The PDK used here is ASAP7 with modified .lib files: the timing, capacitance and power values were changed, while the .lef, .gds and wire RC files are unchanged. All results below are for the modified .lib, and differ from what the original PDK gives.

File: config.mk
export PLATFORM = asap7
export DESIGN_NAME = byte_hex_uart_tx
export DESIGN_NICKNAME = d
export VERILOG_FILES = /design/src/rtl/uart_pkg.sv /design/src/rtl/uart_tx_core.sv /design/src/rtl/byte_hex_uart_tx.sv
export SDC_FILE = /design/constraint.sdc
export NUM_CORES = 1
export LEC_CHECK = 0
export BUFFER_PORTS_ARGS = -buffer_cell BUFx2_ASAP7_75t_R
export CORE_ASPECT_RATIO = 0.5
export CORE_MARGIN = 1.2
export CORE_UTILIZATION = 25
export CORNER = TC
export CTS_BUF_LIST = BUFx16f_ASAP7_75t_R
export CTS_CLUSTER_SIZE = 24
export DETAILED_ROUTE_END_ITERATION = 10
export GPL_TIMING_DRIVEN = 0
export PLACE_DENSITY = 0.5
export SLEW_MARGIN = 20
export SYNTH_ARGS = -nofsm -noshare
export SYNTH_HDL_FRONTEND = slang
export SYNTH_HIERARCHICAL = 1
export SYNTH_MINIMUM_KEEP_SIZE = 0
export SYNTH_SLANG_ARGS = --single-unit
export TC_NLDM_LIB_FILES = /design/modified/asap7sc7p5t_AO_RVT_TT_nldm_211120.lib /design/modified/asap7sc7p5t_INVBUF_RVT_TT_nldm_220122.lib /design/modified/asap7sc7p5t_OA_RVT_TT_nldm_211120.lib /design/modified/asap7sc7p5t_SIMPLE_RVT_TT_nldm_211120.lib /design/modified/asap7sc7p5t_SEQ_RVT_TT_nldm_220123.lib
File: constraint.sdc
# times in ps, capacitances in fF
create_clock -name i_Clk -period 610 [get_ports i_Clk]
set_clock_uncertainty 15 [all_clocks]
set_input_delay 0 -clock i_Clk [delete_from_list [all_inputs] [get_ports i_Clk]]
set_output_delay 0 -clock i_Clk [all_outputs]
set_load 5 [all_outputs]
File: src/rtl/uart_pkg.sv
// Shared UART definitions: ASCII constants, hex-digit conversion and the
// frame-engine state encoding.
package uart_pkg;

  localparam logic [7:0] ASCII_0  = 8'h30;
  localparam logic [7:0] ASCII_A  = 8'h41;
  localparam logic [7:0] ASCII_CR = 8'h0D;
  localparam logic [7:0] ASCII_LF = 8'h0A;

  localparam logic [1:0] F_IDLE  = 2'd0;
  localparam logic [1:0] F_START = 2'd1;
  localparam logic [1:0] F_DATA  = 2'd2;
  localparam logic [1:0] F_STOP  = 2'd3;

  function automatic logic [7:0] nibble_to_ascii(input logic [3:0] n);
    if (n < 4'd10) return ASCII_0 + {4'd0, n};
    else           return ASCII_A + {4'd0, n} - 8'd10;
  endfunction

endpackage

File: src/rtl/uart_tx_core.sv
// 8N1 frame engine. The accept cycle already drives the start bit, so a new
// frame can follow a stop bit with no idle gap.
module uart_tx_core
  import uart_pkg::*;
#(
  parameter int CLKS_PER_BIT = 104
) (
  input  logic       i_Clk,
  input  logic       i_Reset,
  input  logic       i_TX_DV,
  input  logic [7:0] i_TX_Byte,
  output logic       o_TX_Serial,
  output logic       o_TX_Active,
  output logic       o_TX_Done
);

  localparam int CNT_W = $clog2(CLKS_PER_BIT);
  localparam logic [CNT_W-1:0] CNT_LAST = CNT_W'(CLKS_PER_BIT - 1);

  logic [1:0]       state;
  logic [CNT_W-1:0] clk_cnt;
  logic [2:0]       bit_idx;
  logic [7:0]       data_r;
  logic             last_cnt;

  assign last_cnt = (clk_cnt == CNT_LAST);

  always_ff @(posedge i_Clk) begin
    if (i_Reset) begin
      state   <= F_IDLE;
      clk_cnt <= '0;
      bit_idx <= '0;
    end else begin
      case (state)
        F_IDLE: begin
          // The accept cycle is the first start-bit cycle.
          if (i_TX_DV) begin
            state   <= F_START;
            clk_cnt <= CNT_W'(1);
            bit_idx <= '0;
          end
        end
        F_START: begin
          if (last_cnt) begin
            state   <= F_DATA;
            clk_cnt <= '0;
          end else begin
            clk_cnt <= clk_cnt + 1'b1;
          end
        end
        F_DATA: begin
          if (last_cnt) begin
            clk_cnt <= '0;
            bit_idx <= bit_idx + 1'b1;
            if (bit_idx == 3'd7) state <= F_STOP;
          end else begin
            clk_cnt <= clk_cnt + 1'b1;
          end
        end
        default: begin
          if (last_cnt) begin
            state   <= F_IDLE;
            clk_cnt <= '0;
          end else begin
            clk_cnt <= clk_cnt + 1'b1;
          end
        end
      endcase
    end
  end

  always_ff @(posedge i_Clk) begin
    if (state == F_IDLE && i_TX_DV) data_r <= i_TX_Byte;
  end

  always_comb begin
    o_TX_Serial = 1'b1;
    case (state)
      F_IDLE:  o_TX_Serial = ~i_TX_DV;
      F_START: o_TX_Serial = 1'b0;
      F_DATA:  o_TX_Serial = data_r[bit_idx];
      default: o_TX_Serial = 1'b1;
    endcase
  end

  assign o_TX_Active = (state != F_IDLE);
  assign o_TX_Done   = (state == F_STOP) && last_cnt;

endmodule

File: src/rtl/byte_hex_uart_tx.sv
// Sends one byte as two uppercase ASCII hex characters (optionally + CR LF)
// over an 8N1 UART line.
module byte_hex_uart_tx
  import uart_pkg::*;
#(
  parameter int CLKS_PER_BIT = 104,
  parameter int SEND_CRLF    = 1
) (
  input  logic       i_Clk,
  input  logic       i_Reset,
  input  logic       i_DV,
  input  logic [7:0] i_Byte,
  output logic       o_Busy,
  output logic       o_Done,
  output logic       o_UART_TX
);

  localparam logic [1:0] S_IDLE   = 2'd0;
  localparam logic [1:0] S_LOAD   = 2'd1;
  localparam logic [1:0] S_SEND   = 2'd2;
  localparam logic [1:0] S_FINISH = 2'd3;

  localparam logic [1:0] LAST_IDX = (SEND_CRLF != 0) ? 2'd3 : 2'd1;

  logic [1:0] state;
  logic [1:0] char_idx;
  logic [7:0] byte_r;
  logic [7:0] tx_char;
  logic       tx_dv;
  logic       tx_active;
  logic       tx_done;
  logic       can_accept;

  // FINISH counts as idle so back-to-back messages need no extra cycle.
  assign can_accept = (state == S_IDLE) || (state == S_FINISH);

  always_ff @(posedge i_Clk) begin
    if (i_Reset) begin
      state    <= S_IDLE;
      char_idx <= '0;
    end else begin
      case (state)
        S_IDLE, S_FINISH: begin
          if (i_DV) begin
            state    <= S_LOAD;
            char_idx <= '0;
          end else begin
            state <= S_IDLE;
          end
        end
        S_LOAD: state <= S_SEND;
        default: begin
          if (tx_done) begin
            char_idx <= char_idx + 1'b1;
            state    <= (char_idx == LAST_IDX) ? S_FINISH : S_LOAD;
          end
        end
      endcase
    end
  end

  always_ff @(posedge i_Clk) begin
    if (can_accept && i_DV && !i_Reset) byte_r <= i_Byte;
  end

  always_comb begin
    tx_char = ASCII_LF;
    case (char_idx)
      2'd0:    tx_char = nibble_to_ascii(byte_r[7:4]);
      2'd1:    tx_char = nibble_to_ascii(byte_r[3:0]);
      2'd2:    tx_char = ASCII_CR;
      default: tx_char = ASCII_LF;
    endcase
  end

  assign tx_dv = (state == S_LOAD);

  uart_tx_core #(
    .CLKS_PER_BIT(CLKS_PER_BIT)
  ) u_core (
    .i_Clk      (i_Clk),
    .i_Reset    (i_Reset),
    .i_TX_DV    (tx_dv),
    .i_TX_Byte  (tx_char),
    .o_TX_Serial(o_UART_TX),
    .o_TX_Active(tx_active),
    .o_TX_Done  (tx_done)
  );

  assign o_Busy = tx_dv | tx_active;
  assign o_Done = (state == S_FINISH);

endmodule

File: asap7_excerpts/config.mk
# From asap7/config.mk (excerpt)
# The design's config.mk overrides what is set with ?=.
export DONT_USE_CELLS          = *x1p*_ASAP7* *xp*_ASAP7*
export DONT_USE_CELLS          += SDF* ICG*
export IO_PLACER_H             ?= M4
export IO_PLACER_V             ?= M5
export MIN_ROUTING_LAYER       ?= M2
export MIN_CLK_ROUTING_LAYER   ?= M4
export MAX_ROUTING_LAYER       ?= M7
File: asap7_excerpts/tech.lef
# From asap7/lef/asap7_tech_1x_201209.lef (excerpt)
LAYER M2
  TYPE ROUTING ;
  DIRECTION HORIZONTAL ;
  WIDTH 0.018 ;
  PITCH 0.045 0.036 ;
END M2
LAYER M3
  TYPE ROUTING ;
  DIRECTION VERTICAL ;
  PITCH 0.036 ;
  WIDTH 0.018 ;
END M3
LAYER M4
  TYPE ROUTING ;
  DIRECTION HORIZONTAL ;
  PITCH 0.048 ;
  WIDTH 0.024 ;
END M4
LAYER M5
  TYPE ROUTING ;
  DIRECTION VERTICAL ;
  PITCH 0.048 ;
  WIDTH 0.024 ;
END M5
LAYER M6
  TYPE ROUTING ;
  DIRECTION HORIZONTAL ;
  PITCH 0.064 ;
  WIDTH 0.032 ;
END M6
LAYER M7
  TYPE ROUTING ;
  DIRECTION VERTICAL ;
  PITCH 0.064 ;
  WIDTH 0.032 ;
  TYPE ROUTING ;
  DIRECTION VERTICAL ;
END M7
# From asap7/lef/asap7sc7p5t_28_R_1x_220121a.lef (excerpt)
SITE asap7sc7p5t
  CLASS CORE ;
  SIZE 0.054 BY 0.270 ;
END asap7sc7p5t
File: asap7_excerpts/setRC.tcl
# From asap7/setRC.tcl (excerpt)
# Resistance in kohm and capacitance in fF, per um of wire. Final timing uses extracted values instead.
set_layer_rc -layer M2 -resistance 4.62311E-02 -capacitance 1.84542E-01
set_layer_rc -layer M3 -resistance 3.63251E-02 -capacitance 1.53955E-01
set_layer_rc -layer M4 -resistance 2.03083E-02 -capacitance 1.89434E-01
set_layer_rc -layer M5 -resistance 1.93005E-02 -capacitance 1.71593E-01
set_layer_rc -layer M6 -resistance 1.18619E-02 -capacitance 1.76146E-01
set_layer_rc -layer M7 -resistance 1.25311E-02 -capacitance 1.47030E-01
set_wire_rc -signal -resistance 3.23151E-02 -capacitance 1.73323E-01
set_wire_rc -clock -resistance 5.13971E-02 -capacitance 1.44549E-01
File: asap7_excerpts/modified/cells.lib
/* modified .lib (not the original values) */
/* An excerpt, not the whole library; the values are the modified ones that the flow read. It holds,
   for a selection of cell families, the type with the most total area after synthesis (run 1). Some
   cells of the worst setup path after synthesis (run 1) are included. Some of that path's arcs have
   their delay table, with only the index points near the path's slews and loads. Of an arc's
   conditions, only those that set its delay on the path are kept. The other tables are samples, cut
   to their first index points. All files have the units and conditions of the first. Everything
   else is left out. */
/* /design/modified/asap7sc7p5t_AO_RVT_TT_nldm_211120.lib (modified) */
library (asap7sc7p5t_AO_RVT_TT_nldm_211120) {
  delay_model : table_lookup;
  capacitive_load_unit (1,ff);
  leakage_power_unit : "1pW";
  time_unit : "1ps";
  voltage_unit : "1V";
  nom_voltage : 0.7;
  lu_table_template (delay_template_7x7_x1) {
    variable_1 : input_net_transition;
    variable_2 : total_output_net_capacitance;
  }
  power_lut_template (power_template_7x7_x1) {
    variable_1 : input_transition_time;
    variable_2 : total_output_net_capacitance;
  }
  cell (AO21x1_ASAP7_75t_R) {
    area : 0.08748;
    leakage_power () {
      value : 132.253;
    }
    pin (Y) {
      direction : output;
      function : "(A1 * A2) + (B)";
      timing () {
        related_pin : "B";
        timing_sense : positive_unate;
        timing_type : combinational;
        when : "(!A1 * A2)";
        cell_rise (delay_template_7x7_x1) {
          index_1 ("5, 10, 20, 40");
          index_2 ("0.72, 1.44");
          values ( \
            "23.3774, 28.6214", \
            "26.3748, 31.629", \
            "31.4211, 36.6913", \
            "38.4703, 43.8241" \
          );
        }
      }
      internal_power () {
        related_pin : "B";
        when : "(!A1 * !A2)";
        rise_power (power_template_7x7_x1) {
          index_1 ("5, 10");
          index_2 ("0.72, 1.44");
          values ( \
            "0.0707504, 0.0735882", \
            "0.0678384, 0.0705159" \
          );
        }
      }
    }
    pin (A1) {
      direction : input;
      capacitance : 0.422579;
    }
    pin (A2) {
      direction : input;
      capacitance : 0.433215;
    }
    pin (B) {
      direction : input;
      capacitance : 0.43376;
    }
  }
}
/* /design/modified/asap7sc7p5t_INVBUF_RVT_TT_nldm_220122.lib (modified) */
library (asap7sc7p5t_INVBUF_RVT_TT_nldm_211120) {
  lu_table_template (delay_template_7x7_x1) {
    variable_1 : input_net_transition;
    variable_2 : total_output_net_capacitance;
  }
  cell (BUFx2_ASAP7_75t_R) {
    area : 0.0729;
    leakage_power () {
      value : 188.268;
    }
    pin (Y) {
      direction : output;
      function : "A";
      timing () {
        related_pin : "A";
        timing_sense : positive_unate;
        timing_type : combinational;
        cell_rise (delay_template_7x7_x1) {
          index_1 ("20, 40");
          index_2 ("1.44, 2.88, 5.76");
          values ( \
            "23.9843, 27.5562, 34.0579", \
            "29.8394, 33.5232, 40.0927" \
          );
        }
      }
    }
    pin (A) {
      direction : input;
      capacitance : 0.598392;
    }
  }
  cell (INVx1_ASAP7_75t_R) {
    area : 0.04374;
    leakage_power () {
      value : 65.9949;
    }
    pin (Y) {
      direction : output;
      function : "!A";
      timing () {
        related_pin : "A";
        timing_sense : negative_unate;
        timing_type : combinational;
        cell_rise (delay_template_7x7_x1) {
          index_1 ("5, 10");
          index_2 ("0.72, 1.44, 2.88");
          values ( \
            "12.2257, 17.419, 27.5686", \
            "15.3979, 20.5601, 30.6438" \
          );
        }
      }
    }
    pin (A) {
      direction : input;
      capacitance : 0.464946;
    }
  }
}
/* /design/modified/asap7sc7p5t_OA_RVT_TT_nldm_211120.lib (modified) */
library (asap7sc7p5t_OA_RVT_TT_nldm_211120) {
  lu_table_template (delay_template_7x7_x1) {
    variable_1 : input_net_transition;
    variable_2 : total_output_net_capacitance;
  }
  cell (OA211x2_ASAP7_75t_R) {
    area : 0.11664;
    pin (Y) {
      direction : output;
      function : "(A1 * B * C) + (A2 * B * C)";
      timing () {
        related_pin : "A2";
        timing_sense : positive_unate;
        timing_type : combinational;
        cell_rise (delay_template_7x7_x1) {
          index_1 ("20, 40, 80");
          index_2 ("1.44, 2.88");
          values ( \
            "41.387, 47.1401", \
            "49.1393, 54.8153", \
            "59.8553, 65.7184" \
          );
        }
      }
    }
    pin (A1) {
      direction : input;
      capacitance : 0.419759;
    }
    pin (A2) {
      direction : input;
      capacitance : 0.444541;
    }
    pin (B) {
      direction : input;
      capacitance : 0.338678;
    }
    pin (C) {
      direction : input;
      capacitance : 0.34783;
    }
  }
  cell (OAI21x1_ASAP7_75t_R) {
    area : 0.11664;
    leakage_power () {
      value : 169.503;
    }
    pin (Y) {
      direction : output;
      function : "(!A1 * !A2) + (!B)";
    }
    pin (A1) {
      direction : input;
      capacitance : 0.956664;
    }
    pin (A2) {
      direction : input;
      capacitance : 0.819147;
    }
    pin (B) {
      direction : input;
      capacitance : 1.07559;
    }
  }
}
/* /design/modified/asap7sc7p5t_SIMPLE_RVT_TT_nldm_211120.lib (modified) */
library (asap7sc7p5t_SIMPLE_RVT_TT_nldm_211120) {
  lu_table_template (delay_template_7x7_x1) {
    variable_1 : input_net_transition;
    variable_2 : total_output_net_capacitance;
  }
  power_lut_template (power_template_7x7_x1) {
    variable_1 : input_transition_time;
    variable_2 : total_output_net_capacitance;
  }
  cell (AND3x1_ASAP7_75t_R) {
    area : 0.08748;
    leakage_power () {
      value : 171.292;
    }
    pin (Y) {
      direction : output;
      function : "(A * B * C)";
      timing () {
        related_pin : "A";
        timing_sense : positive_unate;
        timing_type : combinational;
        cell_rise (delay_template_7x7_x1) {
          index_1 ("5, 10");
          index_2 ("0.72, 1.44");
          values ( \
            "27.598, 32.3639", \
            "29.2307, 34.0562" \
          );
        }
      }
    }
    pin (A) {
      direction : input;
      capacitance : 0.53078;
    }
    pin (B) {
      direction : input;
      capacitance : 0.497714;
    }
    pin (C) {
      direction : input;
      capacitance : 0.497061;
    }
  }
  cell (MAJx2_ASAP7_75t_R) {
    area : 0.13122;
    leakage_power () {
      value : 281.197;
    }
    pin (Y) {
      direction : output;
      function : "(A * B) + (A * C) + (B * C)";
      timing () {
        related_pin : "A";
        timing_sense : positive_unate;
        timing_type : combinational;
        cell_rise (delay_template_7x7_x1) {
          index_1 ("5, 10");
          index_2 ("1.44, 2.88");
          values ( \
            "37.9433, 44.6762", \
            "40.5262, 47.2457" \
          );
        }
      }
    }
    pin (A) {
      direction : input;
      capacitance : 0.543832;
    }
    pin (B) {
      direction : input;
      capacitance : 1.02622;
    }
    pin (C) {
      direction : input;
      capacitance : 0.872699;
    }
  }
  cell (NAND2x1_ASAP7_75t_R) {
    area : 0.08748;
    leakage_power () {
      value : 165.136;
    }
    pin (Y) {
      direction : output;
      function : "(!A) + (!B)";
      timing () {
        related_pin : "A";
        timing_sense : negative_unate;
        timing_type : combinational;
        cell_rise (delay_template_7x7_x1) {
          index_1 ("5, 10, 20");
          index_2 ("0.72, 1.44");
          values ( \
            "15.2543, 19.6117", \
            "17.776, 22.2764", \
            "23.1535, 27.5691" \
          );
        }
      }
    }
    pin (A) {
      direction : input;
      capacitance : 0.950576;
    }
    pin (B) {
      direction : input;
      capacitance : 0.950718;
    }
  }
  cell (NOR2x1_ASAP7_75t_R) {
    area : 0.08748;
    leakage_power () {
      value : 134.583;
    }
    pin (Y) {
      direction : output;
      function : "(!A * !B)";
      timing () {
        related_pin : "B";
        timing_sense : negative_unate;
        timing_type : combinational;
        cell_rise (delay_template_7x7_x1) {
          index_1 ("10, 20, 40, 80");
          index_2 ("1.44, 2.88, 5.76");
          values ( \
            "23.0402, 33.254, 53.5901", \
            "28.6436, 39.1376, 59.543", \
            "36.9492, 50.4277, 71.3996", \
            "47.708, 65.7044, 93.8825" \
          );
        }
      }
      internal_power () {
        related_pin : "B";
        rise_power (power_template_7x7_x1) {
          index_1 ("5, 10");
          index_2 ("0.72, 1.44, 2.88");
          values ( \
            "0.182465, 0.186041, 0.18861", \
            "0.17668, 0.182182, 0.183709" \
          );
        }
      }
    }
    pin (A) {
      direction : input;
      capacitance : 0.981333;
    }
    pin (B) {
      direction : input;
      capacitance : 0.996836;
    }
  }
  cell (OR2x2_ASAP7_75t_R) {
    area : 0.08748;
    pin (Y) {
      direction : output;
      function : "(A) + (B)";
      timing () {
        related_pin : "B";
        timing_sense : positive_unate;
        timing_type : combinational;
        cell_fall (delay_template_7x7_x1) {
          index_1 ("40, 80");
          index_2 ("1.44, 2.88");
          values ( \
            "56.2197, 62.0938", \
            "70.397, 76.5333" \
          );
        }
      }
    }
    pin (A) {
      direction : input;
      capacitance : 0.420575;
    }
    pin (B) {
      direction : input;
      capacitance : 0.432234;
    }
  }
  cell (OR3x1_ASAP7_75t_R) {
    area : 0.08748;
    leakage_power () {
      value : 170.901;
    }
    pin (Y) {
      direction : output;
      function : "(A) + (B) + (C)";
    }
    pin (A) {
      direction : input;
      capacitance : 0.490952;
    }
    pin (B) {
      direction : input;
      capacitance : 0.459041;
    }
    pin (C) {
      direction : input;
      capacitance : 0.459279;
    }
  }
  cell (TIELOx1_ASAP7_75t_R) {
    area : 0.04374;
    leakage_power () {
      value : 1.92048;
    }
    pin (L) {
      direction : output;
      function : "0";
    }
  }
  cell (XNOR2x2_ASAP7_75t_R) {
    area : 0.16038;
    leakage_power () {
      value : 302.767;
    }
    pin (Y) {
      direction : output;
      function : "(A * B) + (!A * !B)";
      timing () {
        related_pin : "A";
        timing_sense : positive_unate;
        timing_type : combinational;
        when : "B";
        cell_rise (delay_template_7x7_x1) {
          index_1 ("5, 10");
          index_2 ("1.44, 2.88");
          values ( \
            "36.1974, 42.3063", \
            "38.106, 44.214" \
          );
        }
      }
    }
    pin (A) {
      direction : input;
      capacitance : 0.855936;
    }
    pin (B) {
      direction : input;
      capacitance : 0.827506;
    }
  }
}
/* /design/modified/asap7sc7p5t_SEQ_RVT_TT_nldm_220123.lib (modified) */
library (asap7sc7p5t_SEQ_RVT_TT_nldm_220123) {
  lu_table_template (delay_template_7x7) {
    variable_1 : input_net_transition;
    variable_2 : total_output_net_capacitance;
  }
  power_lut_template (passive_power_template_7x1) {
    variable_1 : input_transition_time;
  }
  cell (DFFHQNx1_ASAP7_75t_R) {
    area : 0.2916;
    leakage_power () {
      value : 438.798;
    }
    pin (QN) {
      direction : output;
      function : "IQN";
      timing () {
        related_pin : "CLK";
        timing_sense : non_unate;
        timing_type : rising_edge;
        cell_fall (delay_template_7x7) {
          index_1 ("5, 10");
          index_2 ("1.44, 2.88");
          values ( \
            "84.5506, 98.438", \
            "87.4521, 101.341" \
          );
        }
      }
    }
    pin (CLK) {
      direction : input;
      capacitance : 0.436757;
      internal_power () {
        when : "(!D * !QN)";
        fall_power (passive_power_template_7x1) {
          index_1 ("5, 10");
          values ( \
            "0.665651, 0.66167" \
          );
        }
      }
    }
    pin (D) {
      direction : input;
      capacitance : 0.514116;
    }
    ff (IQN,IQNN) {
      clocked_on : "CLK";
      next_state : "!D";
    }
  }
}
Results with the modified .lib:
======== Word level (Yosys, flattened, before mapping) ========
Index checks and enable logic that the tools add are counted.
cells by class
  add/subtract/negate cells ............... 9
  multipliers ............................. 0
  div/mod/pow operators ................... 0
  order comparisons ....................... 3
  equality and inequality tests ........... 15
  shift operators ......................... 0
  mux-type cells .......................... 25
  bitwise operators ....................... 2
  reduce and logical (&&, ||, !) cells .... 18
operator list
  kind                                                                           number
  8-bit case mux with 3 select lines                                             1
  7-bit two-way mux                                                              3
  2-bit two-way mux                                                              9
  7-bit by 4-bit adder with 8-bit output (first input constant)                  2
  8-bit two-way mux                                                              2
  8-bit by 4-bit subtractor with 8-bit output (second input constant)            2
  6-bit by 4-bit adder with 7-bit output (first input constant)                  2
  2-bit == test (second input constant)                                          5
  4-bit less-than comparator (second input constant)                             2
  2-bit case mux with 2 select lines                                             2
  2-bit nonzero test                                                             4
  7-bit by 1-bit adder with 7-bit output (second input constant)                 1
  7-bit == test (second input constant)                                          1
  2-bit by 1-bit == test with 1-bit output (second input constant)               3
  2-bit zero test                                                                3
  3-bit two-way mux                                                              2
  2-bit by 1-bit inequality test with 1-bit output (second input constant)       3
  2-bit case mux with 3 select lines                                             1
  3-bit case mux with 2 select lines                                             1
  3-bit AND reduction                                                            2
  5-bit AND reduction                                                            1
  1-bit logical AND                                                              4
  3-bit by 4-bit less-than comparator with 1-bit output (second input constant)  1
  2-bit inequality test (second input constant)                                  2
  12 further kinds                                                               13
storage, ports and cells
  register bits after elaboration ......... 32
  bits in latches ......................... 0
  bits in writable memories ............... 0
  bits in read-only memories .............. 0
  bits of input ports ..................... 11
  output and inout bits ................... 3
  logic and storage cells ................. 79
  memories ................................ 0

======== Logic depth before layout (Yosys ltp) ========
Gate-level depths: netlist (run 1).
  depth in word-level cells ............... 4
  depth in mapped cells ................... 8
  mapped depth without buffers ............ 7

======== Hierarchy ========
The synthesis (run 1) kept the hierarchy.
modules (own cells, without submodules)
  module            times used  cells each  area each (um^2)
  uart_tx_core      1           130         15.396
  byte_hex_uart_tx  1           104         12.233

======== Worst setup path after synthesis (run 1) ========
OpenSTA, ideal clock, no wires.
  kind .................................... register to register
  from .................................... register u_core.clk_cnt[1]
  to ...................................... register char_idx[1]
  library setup time ...................... 26.7 ps
  arrival time ............................ 517.0 ps
  slack ................................... 51.3 ps
  stages on the path, launching flop included .. 9
  path buffers ............................ 1
  period minus slack after synthesis ...... 558.7 ps
  path through ............................ DFFHQNx1 -> OR3x1 -> OR5x1 -> OR2x2 -> NOR2x1 -> OA211x2 -> AO21x1 -> AO32x1 -> BUFx2
between the ends
  longest elaborated chain between the ends .. 4
ends and longest elaborated chain
  item                                  line                    text
  start: declaration                    uart_tx_core.sv:21      logic [CNT_W-1:0] clk_cnt;
  start signal: assignment              uart_tx_core.sv:48      clk_cnt <= clk_cnt + 1'b1;
  start signal: assignment              uart_tx_core.sv:57      clk_cnt <= clk_cnt + 1'b1;
  start signal: assignment              uart_tx_core.sv:65      clk_cnt <= clk_cnt + 1'b1;
  7-bit == test                         uart_tx_core.sv:26      assign last_cnt = (clk_cnt == CNT_LAST);
  1-bit logical AND                     uart_tx_core.sv:87      assign o_TX_Done = (state == F_STOP) && last_cnt;
  net tx_done                           byte_hex_uart_tx.sv:31  logic tx_done;
  2-bit nonzero test (no source line)   n/a
  3-bit AND reduction (no source line)  n/a
  end signal: assignment                byte_hex_uart_tx.sv:54  char_idx <= char_idx + 1'b1;
  end: declaration                      byte_hex_uart_tx.sv:26  logic [1:0] char_idx;
The timed path passes the listed nets, and every way through them passes these cells.
A chain may end at the register's enable or synchronous reset.

======== Worst setup path in the final report (run 1) ========
  from .................................... register u_core.clk_cnt[0]
  to ...................................... register char_idx[1]
The elaborated chain is that of the path after synthesis.

======== The excerpt's cells in the synthesized netlist (run 1) ========
instances and area
  cell type         number  area of all instances (um^2)
  DFFHQNx1          32      9.331
  AO21x1            32      2.799
  NOR2x1            21      1.837
  BUFx2             24      1.750
  AND3x1            11      0.962
  NAND2x1           11      0.962
  OR3x1             11      0.962
  OAI21x1           8       0.933
  INVx1             20      0.875
  OR2x2             9       0.787
  OA211x2           6       0.700
  XNOR2x2           2       0.321
  MAJx2             1       0.131
  TIELOx1           1       0.044
  other types (17)  45      5.234
  total             234     27.629

======== Cell delays on the worst setup path before layout (run 1) ========
OpenSTA, ideal clock, no wires.
launch
  kind .................................... register to register
  launch clock arrival .................... 0.0 ps
arcs
  cell type  pins       edges         slew at the input (ps)  fanout  load (fF)  cell delay (ps)
  DFFHQNx1   CLK -> QN  rise -> fall  0.0                     4       2.59       92.8
  OR3x1      C -> Y     fall -> fall  55.1                    4       2.26       74.3
  OR5x1      E -> Y     fall -> fall  38.7                    6       3.02       107.8
  OR2x2      B -> Y     fall -> fall  55.3                    3       2.54       66.2
  NOR2x1     B -> Y     fall -> rise  27.3                    4       2.32       38.8
  OA211x2    A2 -> Y    rise -> rise  51.0                    1       0.43       48.1
  AO21x1     B -> Y     rise -> rise  15.1                    1       0.30       25.9
  AO32x1     B2 -> Y    rise -> rise  13.7                    1       0.60       40.8
  BUFx2      A -> Y     rise -> rise  22.1                    1       0.51       22.3
at the end point
  arrival time ............................ 517.0 ps
  required time ........................... 568.3 ps
  slack ................................... 51.3 ps

Results with the modified .lib:
==> results of run 1 <==
where the power goes:
group	internal, W	switching [W]
combinational	0.0000358	0.0000258
sequential	0.0000969	0.0000109
clock	0.0000390	0.0000273
path summary, 6_finish.rpt:
path                            slack, ps         startpoint          end  cells after the start
worst max register to register         21  u_core/clk_cnt[0]  char_idx[1]                      8
worst max-delay path                   21  u_core/clk_cnt[0]  char_idx[1]                      8
worst min register to register         87          byte_r[7]    byte_r[7]                      1
worst min-delay path                    5          i_Byte[7]    byte_r[7]                      5
flip-flops by register name, summed over array words and instances, names as in the netlist:
register and flops:
state 2, byte_r 8, u_core/bit_idx 3, u_core/data_r 8, char_idx 2, u_core/clk_cnt 7
u_core/state 2
routing by layer:
metal | wire (µm) | part of all wire | track usage
M5 | 13 | 0.028 | 0.0126
M2 | 211 | 0.45 | 0.0790
M4 | 27 | 0.057 | 0.0150
M3 | 218 | 0.46 | 0.0669
M7 | 0 | 0 | 0
M6 | 0 | 0 | 0
layout make-up:
class	count	area share
clock buffers	5	0.0488
clock inverters	3	0.00443
multi-input cells	152	0.454
repair buffers	27	0.0607
tie cells	1	0.00133
plain buffers	28	0.0727
flip-flops and latches	32	0.284
well taps	52	0.0461
inverters	21	0.0284
worst max-delay path: stages (launching register included):
cell and delay (ps):
DFFHQNx1 102, OR3x1 81, OR5x1 103, OR2x2 71, NOR2x1 48, AO21x1 51
OAI21x1 20, AO32x1 64, BUFx2 24
cells by family (layout without fill, tap and decap cells):
group	after synthesis	count (layout)	share of synthesized area
flip-flops	32	32	0.338
XOR/XNOR	4	4	0.0232
buffers and inverters	49	84	0.120
adder cells (fa/ha/maj)	1	1	0.00475
AO/OA/AOI/OAI	63	63	0.232
AND/OR/NAND/NOR	84	84	0.280
other	1	1	0.00158
cells in the final DEF (no fill, tap or decap):
| cell | Yosys | final |
|---|---|---|
| BUFx2 | 24 | 49 |
| AO21x1 | 32 | 32 |
| DFFHQNx1 | 32 | 32 |
| INVx1 | 20 | 22 |
| NOR2x1 | 21 | 21 |
| AND3x1 | 11 | 11 |
| NAND2x1 | 11 | 11 |
| OR3x1 | 11 | 11 |
| AND2x2 | 9 | 9 |
| OR2x2 | 9 | 9 |
| OA21x2 | 8 | 8 |
| OAI21x1 | 8 | 8 |
| OA211x2 | 6 | 6 |
| BUFx16f | 0 | 5 |
| OR4x1 | 4 | 4 |
| AOI21x1 | 4 | 4 |
| BUFx3 | 1 | 3 |
| BUFx6f | 2 | 2 |
| AO221x1 | 2 | 2 |
| NAND3x1 | 2 | 2 |
| XOR2x2 | 2 | 2 |
| AO32x1 | 2 | 2 |
| NOR2x2 | 2 | 2 |
| XNOR2x2 | 2 | 2 |
| INVx2 | 1 | 2 |
| AND4x1 | 2 | 2 |
| AOI211x1 | 1 | 1 |
| BUFx12f | 1 | 1 |
| MAJx2 | 1 | 1 |
| OR5x1 | 1 | 1 |
| OR3x2 | 1 | 1 |
| TIELOx1 | 1 | 1 |
stage by stage:
stage               TNS [ps]  total power (W)  cells   util
detailed placement         0         0.000171    299  0.290
global route          -0.840         0.000244    321  0.317
CTS                        0         0.000237    319  0.315
floorplan                  0         0.000163    234      -
global placement           0         0.000170    299  0.290
finish                     0         0.000236    321  0.317
timing repair:
| item | CTS | global route |
|---|---|---|
| hold buffers | 12 | 0 |
| setup endpoints to repair | 0 | 2 |
| endpoints found under the hold margin | 14 | 0 |
| resized for setup | 0 | 0 |
| setup buffers | 0 | 2 |
==> metrics.yaml, run 1 <==
run_status:
  status: "completed"
worst_hold_path:
  hp-class: "in2reg"
timing:
  fin_crit_sh: 0.965
  whs_ps: 4.78
  hold_viol: 0
  timing.fmax_ghz: 1.70
  period_needed_ps: 589
  relSlewSlack: 0.675
  slew_violations: 0
  worst_slack_ps: 21.0
  setup_violations: 0
  worst_slew_pin_slew_ps: 104
detailed_routing:
  ant_nets: 0
  route.detailed.drc: 0
  wl_per_cell_um: 1.46
  drt_iter0_markers: 59
  wl_um: 470
  viasPerCell: 5.97
  vias: 1916
  first_pass_iters: 3
synthesis:
  syn_inst: 234
  async_reset_ff_frac: 0
  synth_top_area_frac: 0.338
  yosys_warnings: 33
  postSynthAreaPerCell_um2: 0.118
  ys_seq_area_frac: 0.338
  synth_area_leaders: "DFFHQNx1 (34%), AO21x1 (10%), NOR2x1 (6.6%)"
  syn-num-nets: 245
  synth_flop_cell: "DFFHQNx1"
  ys_seq_elements: 32
  ys_types: 31
  synth.top_cells.by_count: "AO21x1 (32), DFFHQNx1 (32), BUFx2 (24)"
  syn_area_um2: 27.6
  synth_top_area_cell: "DFFHQNx1"
clock_tree:
  cts_inserted_buffers: 5
  clock-sinks: 32
  path_clk_slew_ps: 10
  cts_max_level: 2
  cts.root.buffer_cell: "BUFx16f"
  cts_tree: "done"
  cts.path.max_buffers: 2
  clock_latency_ps: 44
power:
  power_density_nw_per_um2: 7160
  max-vdd-ir-drop_v: 0.00143
  total_leakage_power_nw: 45.6
worst_setup_path:
  cp-start-kind: "flop"
  cp-end-kind: "flop"
  cp_data_required_time_ps: 632
  path_max_fanout: 6
  critical_path_class: "reg2reg"
  cp.arrival_ps: 611
layout:
  fin_area_um2: 32.9
  drive_gt1_frac: 0.379
  antenna_cells: 0
  seq_area_um2: 9.33
  layout.nets: 279
  nFillCells: 476
  syn_to_final_growth_pct: 19.1
  multi_input_area_um2: 14.9
floorplanning:
  io_pins: 14
  die_w_um: 17.3
  die_area_um2: 170
  die_h_um: 9.83
  coreArea_um2: 104
  start_util: 0.266
  rows: 26
placement:
  port_buffers: 13
  dpl_worst_slack_ps: 10.9
  gp_congestion: 0.512
  post_dp_cell_area_um2: 30.1
  dp_hpwl_um: 351
grt:
  grt_pass1_vias: 1879
  grt_use_total: 0.0356
  grt-ovfl-total: 0
  grt_max_degree: 11
  grt_pass1_wl_um: 799
job:
  cap_violations: 0
Power figures use the tool's default switching activity.
==> run 2, diff against run 1 <==
--- a/config.mk
+++ b/config.mk
@@ -5,6 +5,7 @@
 export SDC_FILE = /design/constraint.sdc
 export NUM_CORES = 1
 export LEC_CHECK = 0
+export ABC_AREA = 1
 export BUFFER_PORTS_ARGS = -buffer_cell BUFx2_ASAP7_75t_R
 export CORE_ASPECT_RATIO = 0.5
 export CORE_MARGIN = 1.2
Results with the modified .lib:
==> run 2 against run 1 <==
Area after synthesis is 10% higher. Clock power down 0.6%. Die area up 8.4%. Sequential cell count is the same. Cell count increased by 10%. Largest power group unchanged. Wire length grew 3.4%. Highest routed layer unchanged. Clock-buffer cell count stayed put. Power shrank 7.2%. Maximum frequency up 26%. Design area increased by 9.6%.
==> metrics.yaml, run 2 <==
floorplanning:
  die_h_um: 10.2
  start_util: 0.259
  coreArea_um2: 118
  io_pins: 14
  die_w_um: 18.0
  die_area_um2: 184
  rows: 28
layout:
  reg.largest.list: "byte_r x8, u_core/data_r x8, u_core/clk_cnt x7"
  final_common_cell: "BUFx2"
  layout.nets: 308
  syn_to_final_growth_pct: 18.2
  antenna_cells: 0
  nFillCells: 557
  drive_gt1_frac: 0.323
  post-route-util: 0.307
  layout_common_cells: "BUFx2 (44), OAI21x1 (40), INVx1 (37)"
worst_setup_path:
  path_max_fanout: 8
  crit_path_cell_trace: "INVx3 > AND2x2 > INVx1 > AND3x1 > INVx2 > NAND2x1 > OAI21x1 > AOI21x1"
  cp.arrival_ps: 465
  cp-start-kind: "flop"
  critPathTopFamily: "simple AND/OR/NAND/NOR gates"
  cp_data_required_time_ps: 607
  critical_path_class: "reg2reg"
  critPathSlowestCell: "DFFHQNx1"
  cpPeakStageDelay_ps: 129
  cp-end-kind: "flop"
  cp_num_buf_inv: 3
timing:
  rsz0062_at_grt: "no"
  timing.fmax_ghz: 2.14
  period_needed_ps: 468
  worst_slew_pin_slew_ps: 120
  relSlewSlack: 0.625
  hold_viol: 0
  whs_ps: 1.77
  slew_violations: 0
  fin_crit_sh: 0.767
  setup_tns_ps: 0
  setup_violations: 0
grt:
  grtUsagem3: 0.0663
  grt_pass1_wl_um: 848
  grt_max_degree: 11
  use_m2: 0.0809
  m4_usage: 0.0155
  grt_busiest_layer: "M2"
  grt_pass1_vias: 1922
  grt_use_total: 0.0354
  grt-ovfl-total: 0
power:
  max-vdd-ir-drop_v: 0.00171
  power_density_nw_per_um2: 6070
  total_leakage_power_nw: 47.6
synthesis:
  syn_area_um2: 30.5
  syn_inst: 260
  ys_seq_elements: 32
  synth_top_area_cell: "DFFHQNx1"
  synth-simple-area-share: 0.266
  synthAdderAreaFrac: 0.00430
  async_reset_ff_frac: 0
  synth_area_leaders: "DFFHQNx1 (31%), OAI21x1 (15%), NOR2x1 (5.7%)"
  synth_top_area_frac: 0.306
  synth_comb_area_leader: "compound AO/OA/AOI/OAI gates"
  syn-num-nets: 271
  synth_flop_cell: "DFFHQNx1"
  ys_types: 31
  synth_compound_area_frac: 0.289
  yosys_warnings: 33
  synth_most_common_cell: "OAI21x1"
  synth.top_cells.by_count: "OAI21x1 (40), INVx1 (36), DFFHQNx1 (32)"
  ys_seq_area_frac: 0.306
  synthXorXnorAreaFrac: 0.0158
  postSynthAreaPerCell_um2: 0.117
detailed_routing:
  ant_nets: 0
  first_pass_iters: 2
  wl_um: 486
  wl_per_cell_um: 1.38
  drt_iter0_markers: 23
  viasPerCell: 5.70
  vias: 2011
  route.detailed.drc: 0
placement:
  dp_hpwl_um: 387
  gp_congestion: 0.515
  port_buffers: 13
clock_tree:
  clock_latency_ps: 44
  cts_max_level: 2
  cts.path.max_buffers: 2
  cts_setup_buffers: 0
  cts.root.buffer_cell: "BUFx16f"
  path_clk_slew_ps: 10
  clock-sinks: 32
  cts_inserted_buffers: 5
  cts_tree: "done"
run_status:
  status: "completed"
worst_hold_path:
  hp-class: "in2reg"
job:
  cap_violations: 0
run 2: cell count changes after synthesis, sizes merged, moves of 5 or more:
cell   change
OR3        -8
BUF       -13
NAND3      +5
INV       +27
AOI21      +9
AND2       +7
OR2        -9
OA211      -5
AND3       +6
OAI21     +32
NAND2      +5
AO21      -18
run 2: logic make-up after synthesis:
kind of cell,after synthesis
DFF,32
other,1
and+or+nand+nor,82
adders and majority gates,1
AOI/OAI and AO/OA,78
buffers and inverters,63
xor gates and xnor gates,3
run 2: layout make-up:
type,instances,area (µm²),share of cell area
flip-flops and latches,32,9.33,0.259
multi-input cells,164,17.6,0.487
inverters,48,2.46,0.0684
well taps,56,1.63,0.0453
clock inverters,2,0.117,0.00324
plain buffers,15,1.11,0.0307
repair buffers,30,2.19,0.0607
tie cells,1,0.0437,0.00121
clock buffers,5,1.60,0.0445
run 2: worst min-delay path, cell delays in order:
cell     delay [ps]
BUFx2            16
BUFx2            18
BUFx2            18
INVx1            14
OAI21x1          13
run 2: layer usage:
metal,vias up,wire length (µm)
M1,901,-
M2,1064,229
M3,35,220
M4,11,25
M5,0,11
M6,0,0
M7,-,0
run 2: final timing paths:
path	from	end	slack [ps]	cells after the start
setup reg to reg	state[0]	u_core/state[0]	142	8
setup / recovery	state[0]	u_core/state[0]	142	8
hold reg to reg	u_core/clk_cnt[3]	u_core/clk_cnt[3]	98	2
hold / removal	i_Byte[5]	byte_r[5]	2	5
run 2: repair_timing:
action	4_1_cts	5_1_grt
hold buffers	17	0
hold endpoints to repair	13	0
gates resized for setup	0	0
run 2: per-stage QoR:
stage,cell area (µm²),cells,power (W),setup slack (ps)
floorplan,30.5,260,0.000147,182
global placement,33.1,329,0.000154,150
detailed placement,33.1,329,0.000154,147
CTS,36.0,353,0.000221,139
global route,36.0,353,0.000227,117
finish,36.0,353,0.000219,142
run 2: report_power, final:
group | leakage [nW] | switching [W] | internal, W | total, W
combinational | 30.2 | 0.0000299 | 0.0000226 | 0.0000525
sequential | 13.7 | 0.00000777 | 0.0000926 | 0.000100
clock | 3.66 | 0.0000268 | 0.0000389 | 0.0000658
total | 47.6 | 0.0000645 | 0.000154 | 0.000219
==> run 3, diff against run 2 <==
==> constraint.sdc (replaced) <==
# times in ps, capacitances in fF
create_clock -name i_Clk -period 470 [get_ports i_Clk]
set_clock_uncertainty 15 [all_clocks]
set_input_delay 0 -clock i_Clk [delete_from_list [all_inputs] [get_ports i_Clk]]
set_output_delay 0 -clock i_Clk [all_outputs]
set_load 5 [all_outputs]
Results with the modified .lib:
==> run 3 against run 2 <==
Worst setup slack got worse by 120 ps. Hold slack barely moved. Maximum frequency rose by 4.3%. Register-to-register slack got worse by 120 ps. Power rose by 30%. Largest cell class unchanged. Highest routed layer unchanged.
==> metrics.yaml, run 3 (synthesis results as in run 2) <==
grt:
  grt-ovfl-total: 0
  grt_use_total: 0.0354
  grt_pass1_wl_um: 848
  grt_max_degree: 11
  grt_pass1_vias: 1922
power:
  total_leakage_power_nw: 48.1
  power_w: 0.000284
  p_sw_w: 0.0000838
  pwr-share-clk: 0.300
  intPower_w: 0.000200
  max-vdd-ir-drop_v: 0.00222
  p_comb_frac: 0.242
  switching_share: 0.295
  pwr-share-seq: 0.458
  power_density_nw_per_um2: 7850
clock_tree:
  cts.root.buffer_cell: "BUFx16f"
  cts.path.max_buffers: 2
  clock_latency_ps: 44
  clock-sinks: 32
  cts_max_level: 2
  cts_inserted_buffers: 5
  path_clk_slew_ps: 10
  cts_tree: "done"
floorplanning:
  io_pins: 14
  die_area_um2: 184
  coreArea_um2: 118
  start_util: 0.259
  die_h_um: 10.2
  rows: 28
  die_w_um: 18.0
layout:
  antenna_cells: 0
  fin_area_um2: 36.2
  layout_common_cells: "BUFx2 (44), OAI21x1 (40), INVx1 (37)"
  layout.nets: 310
  drive_gt1_frac: 0.331
  syn_to_final_growth_pct: 18.8
  reg.largest.list: "byte_r x8, u_core/data_r x8, u_core/clk_cnt x7"
  final_common_cell: "BUFx2"
worst_hold_path:
  hp-class: "in2reg"
  hold_path.startpoint: "i_Byte[5]"
timing:
  relSlewSlack: 0.624
  setup_tns_ps: 0
  period_needed_ps: 449
  worst_slew_pin_slew_ps: 120
  slew_violations: 0
  fin_crit_sh: 0.955
  whs_ps: 1.73
  worst_slack_ps: 21.2
  rsz0062_at_grt: "no"
  hold_viol: 0
  setup_violations: 0
  timing.fmax_ghz: 2.23
worst_setup_path:
  path_max_fanout: 6
  cp_data_required_time_ps: 479
  r2r_slack_ps: 21
  crit_start: "char_idx[0]"
  cp-start-kind: "flop"
  critical_path_class: "reg2reg"
  reg2reg_from: "char_idx[0]"
  cpPeakStageDelay_ps: 118
  r2r.worst_path.cells: 9
  cp.arrival_ps: 458
  cp-end-kind: "flop"
  critPathSlowestCell: "DFFHQNx1"
  r2r_end: "u_core/data_r[0]"
  setup.worst_path.end: "u_core/data_r[0]"
  crit_path_cell_trace: "INVx2 > NAND2x1 > INVx2 > AO21x1 > OAI21x1 > NAND2x1 > AND3x1 > AO21x1 > BUFx2"
run_status:
  status: "completed"
detailed_routing:
  vias: 2016
  ant_nets: 0
  wl_per_cell_um: 1.37
  route.detailed.drc: 0
  wl_um: 487
  drt_iter0_markers: 23
  first_pass_iters: 2
  viasPerCell: 5.68
placement:
  post_dp_cell_area_um2: 33.1
  gp_congestion: 0.515
  dp_hpwl_um: 387
  dpl_worst_slack_ps: 6.75
  port_buffers: 13
job:
  cap_violations: 0
run 3: cell count changes in the layout (fill, tap and decap cells not counted):
cell / delta
BUFx3: +2
DFFHQNx1: -1
DFFHQNx2: +1
run 3: area by class of cell:
class / instances / area [µm²]
repair buffers: 32 / 2.36
well taps: 56 / 1.63
fillers: 559 / 81.3
inverters: 48 / 2.46
plain buffers: 15 / 1.11
flip-flops and latches: 32 / 9.35
tie cells: 1 / 0.0437
clock inverters: 2 / 0.117
clock buffers: 5 / 1.60
multi-input cells: 164 / 17.6
run 3: repair_timing:
action,4_1_cts,5_1_grt
setup buffers,0,2
gates cloned,0,0
setup endpoints to repair,1,1
hold buffers,17,0
hold endpoints to repair,13,0
resized for setup,1,0
run 3: metrics by stage:
| stage | cells | utilization |
|---|---|---|
| 2_1_floorplan | 260 | - |
| 3_3_place_gp | 329 | 0.281 |
| 3_5_place_dp | 329 | 0.281 |
| 4_1_cts | 353 | 0.307 |
| 5_1_grt | 355 | 0.308 |
| 6_report | 355 | 0.308 |
run 3: how the worst min path moves through the flow:
| stage | slack [ps] | to | depth (start not counted) |
|---|---|---|---|
| 2_1_floorplan | -8 | byte_r[6] | 2 |
| 3_3_place_gp | 13 | byte_r[6] | 3 |
| 3_5_place_dp | 14 | byte_r[2] | 3 |
| 4_1_cts | 0.07 | byte_r[5] | 5 |
| 5_1_grt | 1 | byte_r[5] | 5 |
| 6_report | 2 | byte_r[5] | 5 |
run 3: power groups by stage:
stage	Combinational, W	Sequential [W]	Clock [W]
2_1_floorplan	0.0000594	0.000131	0
4_1_cts	0.0000692	0.000131	0.0000868
3_5_place_dp	0.0000671	0.000133	0
3_3_place_gp	0.0000670	0.000133	0
6_report	0.0000687	0.000130	0.0000853
5_1_grt	0.0000741	0.000131	0.0000897
run 3: worst max-delay path: cells and delay by family (launching register included):
kind	cells	cell delay [ps]
flip-flops	1	118
buffers and inverters	3	108
AND/OR/NAND/NOR	3	97
AO/OA/AOI/OAI	3	91
run 3: per-layer routing:
layer,vias up,routed length [µm],share of wire,global-route usage
M2,1061,227,0.47,0.0809
M1,905,-,-,-
M4,11,26,0.053,0.0155
M3,39,220,0.45,0.0663
M6,0,0,0,0
M7,-,0,0,0
M5,0,11,0.023,0.00934
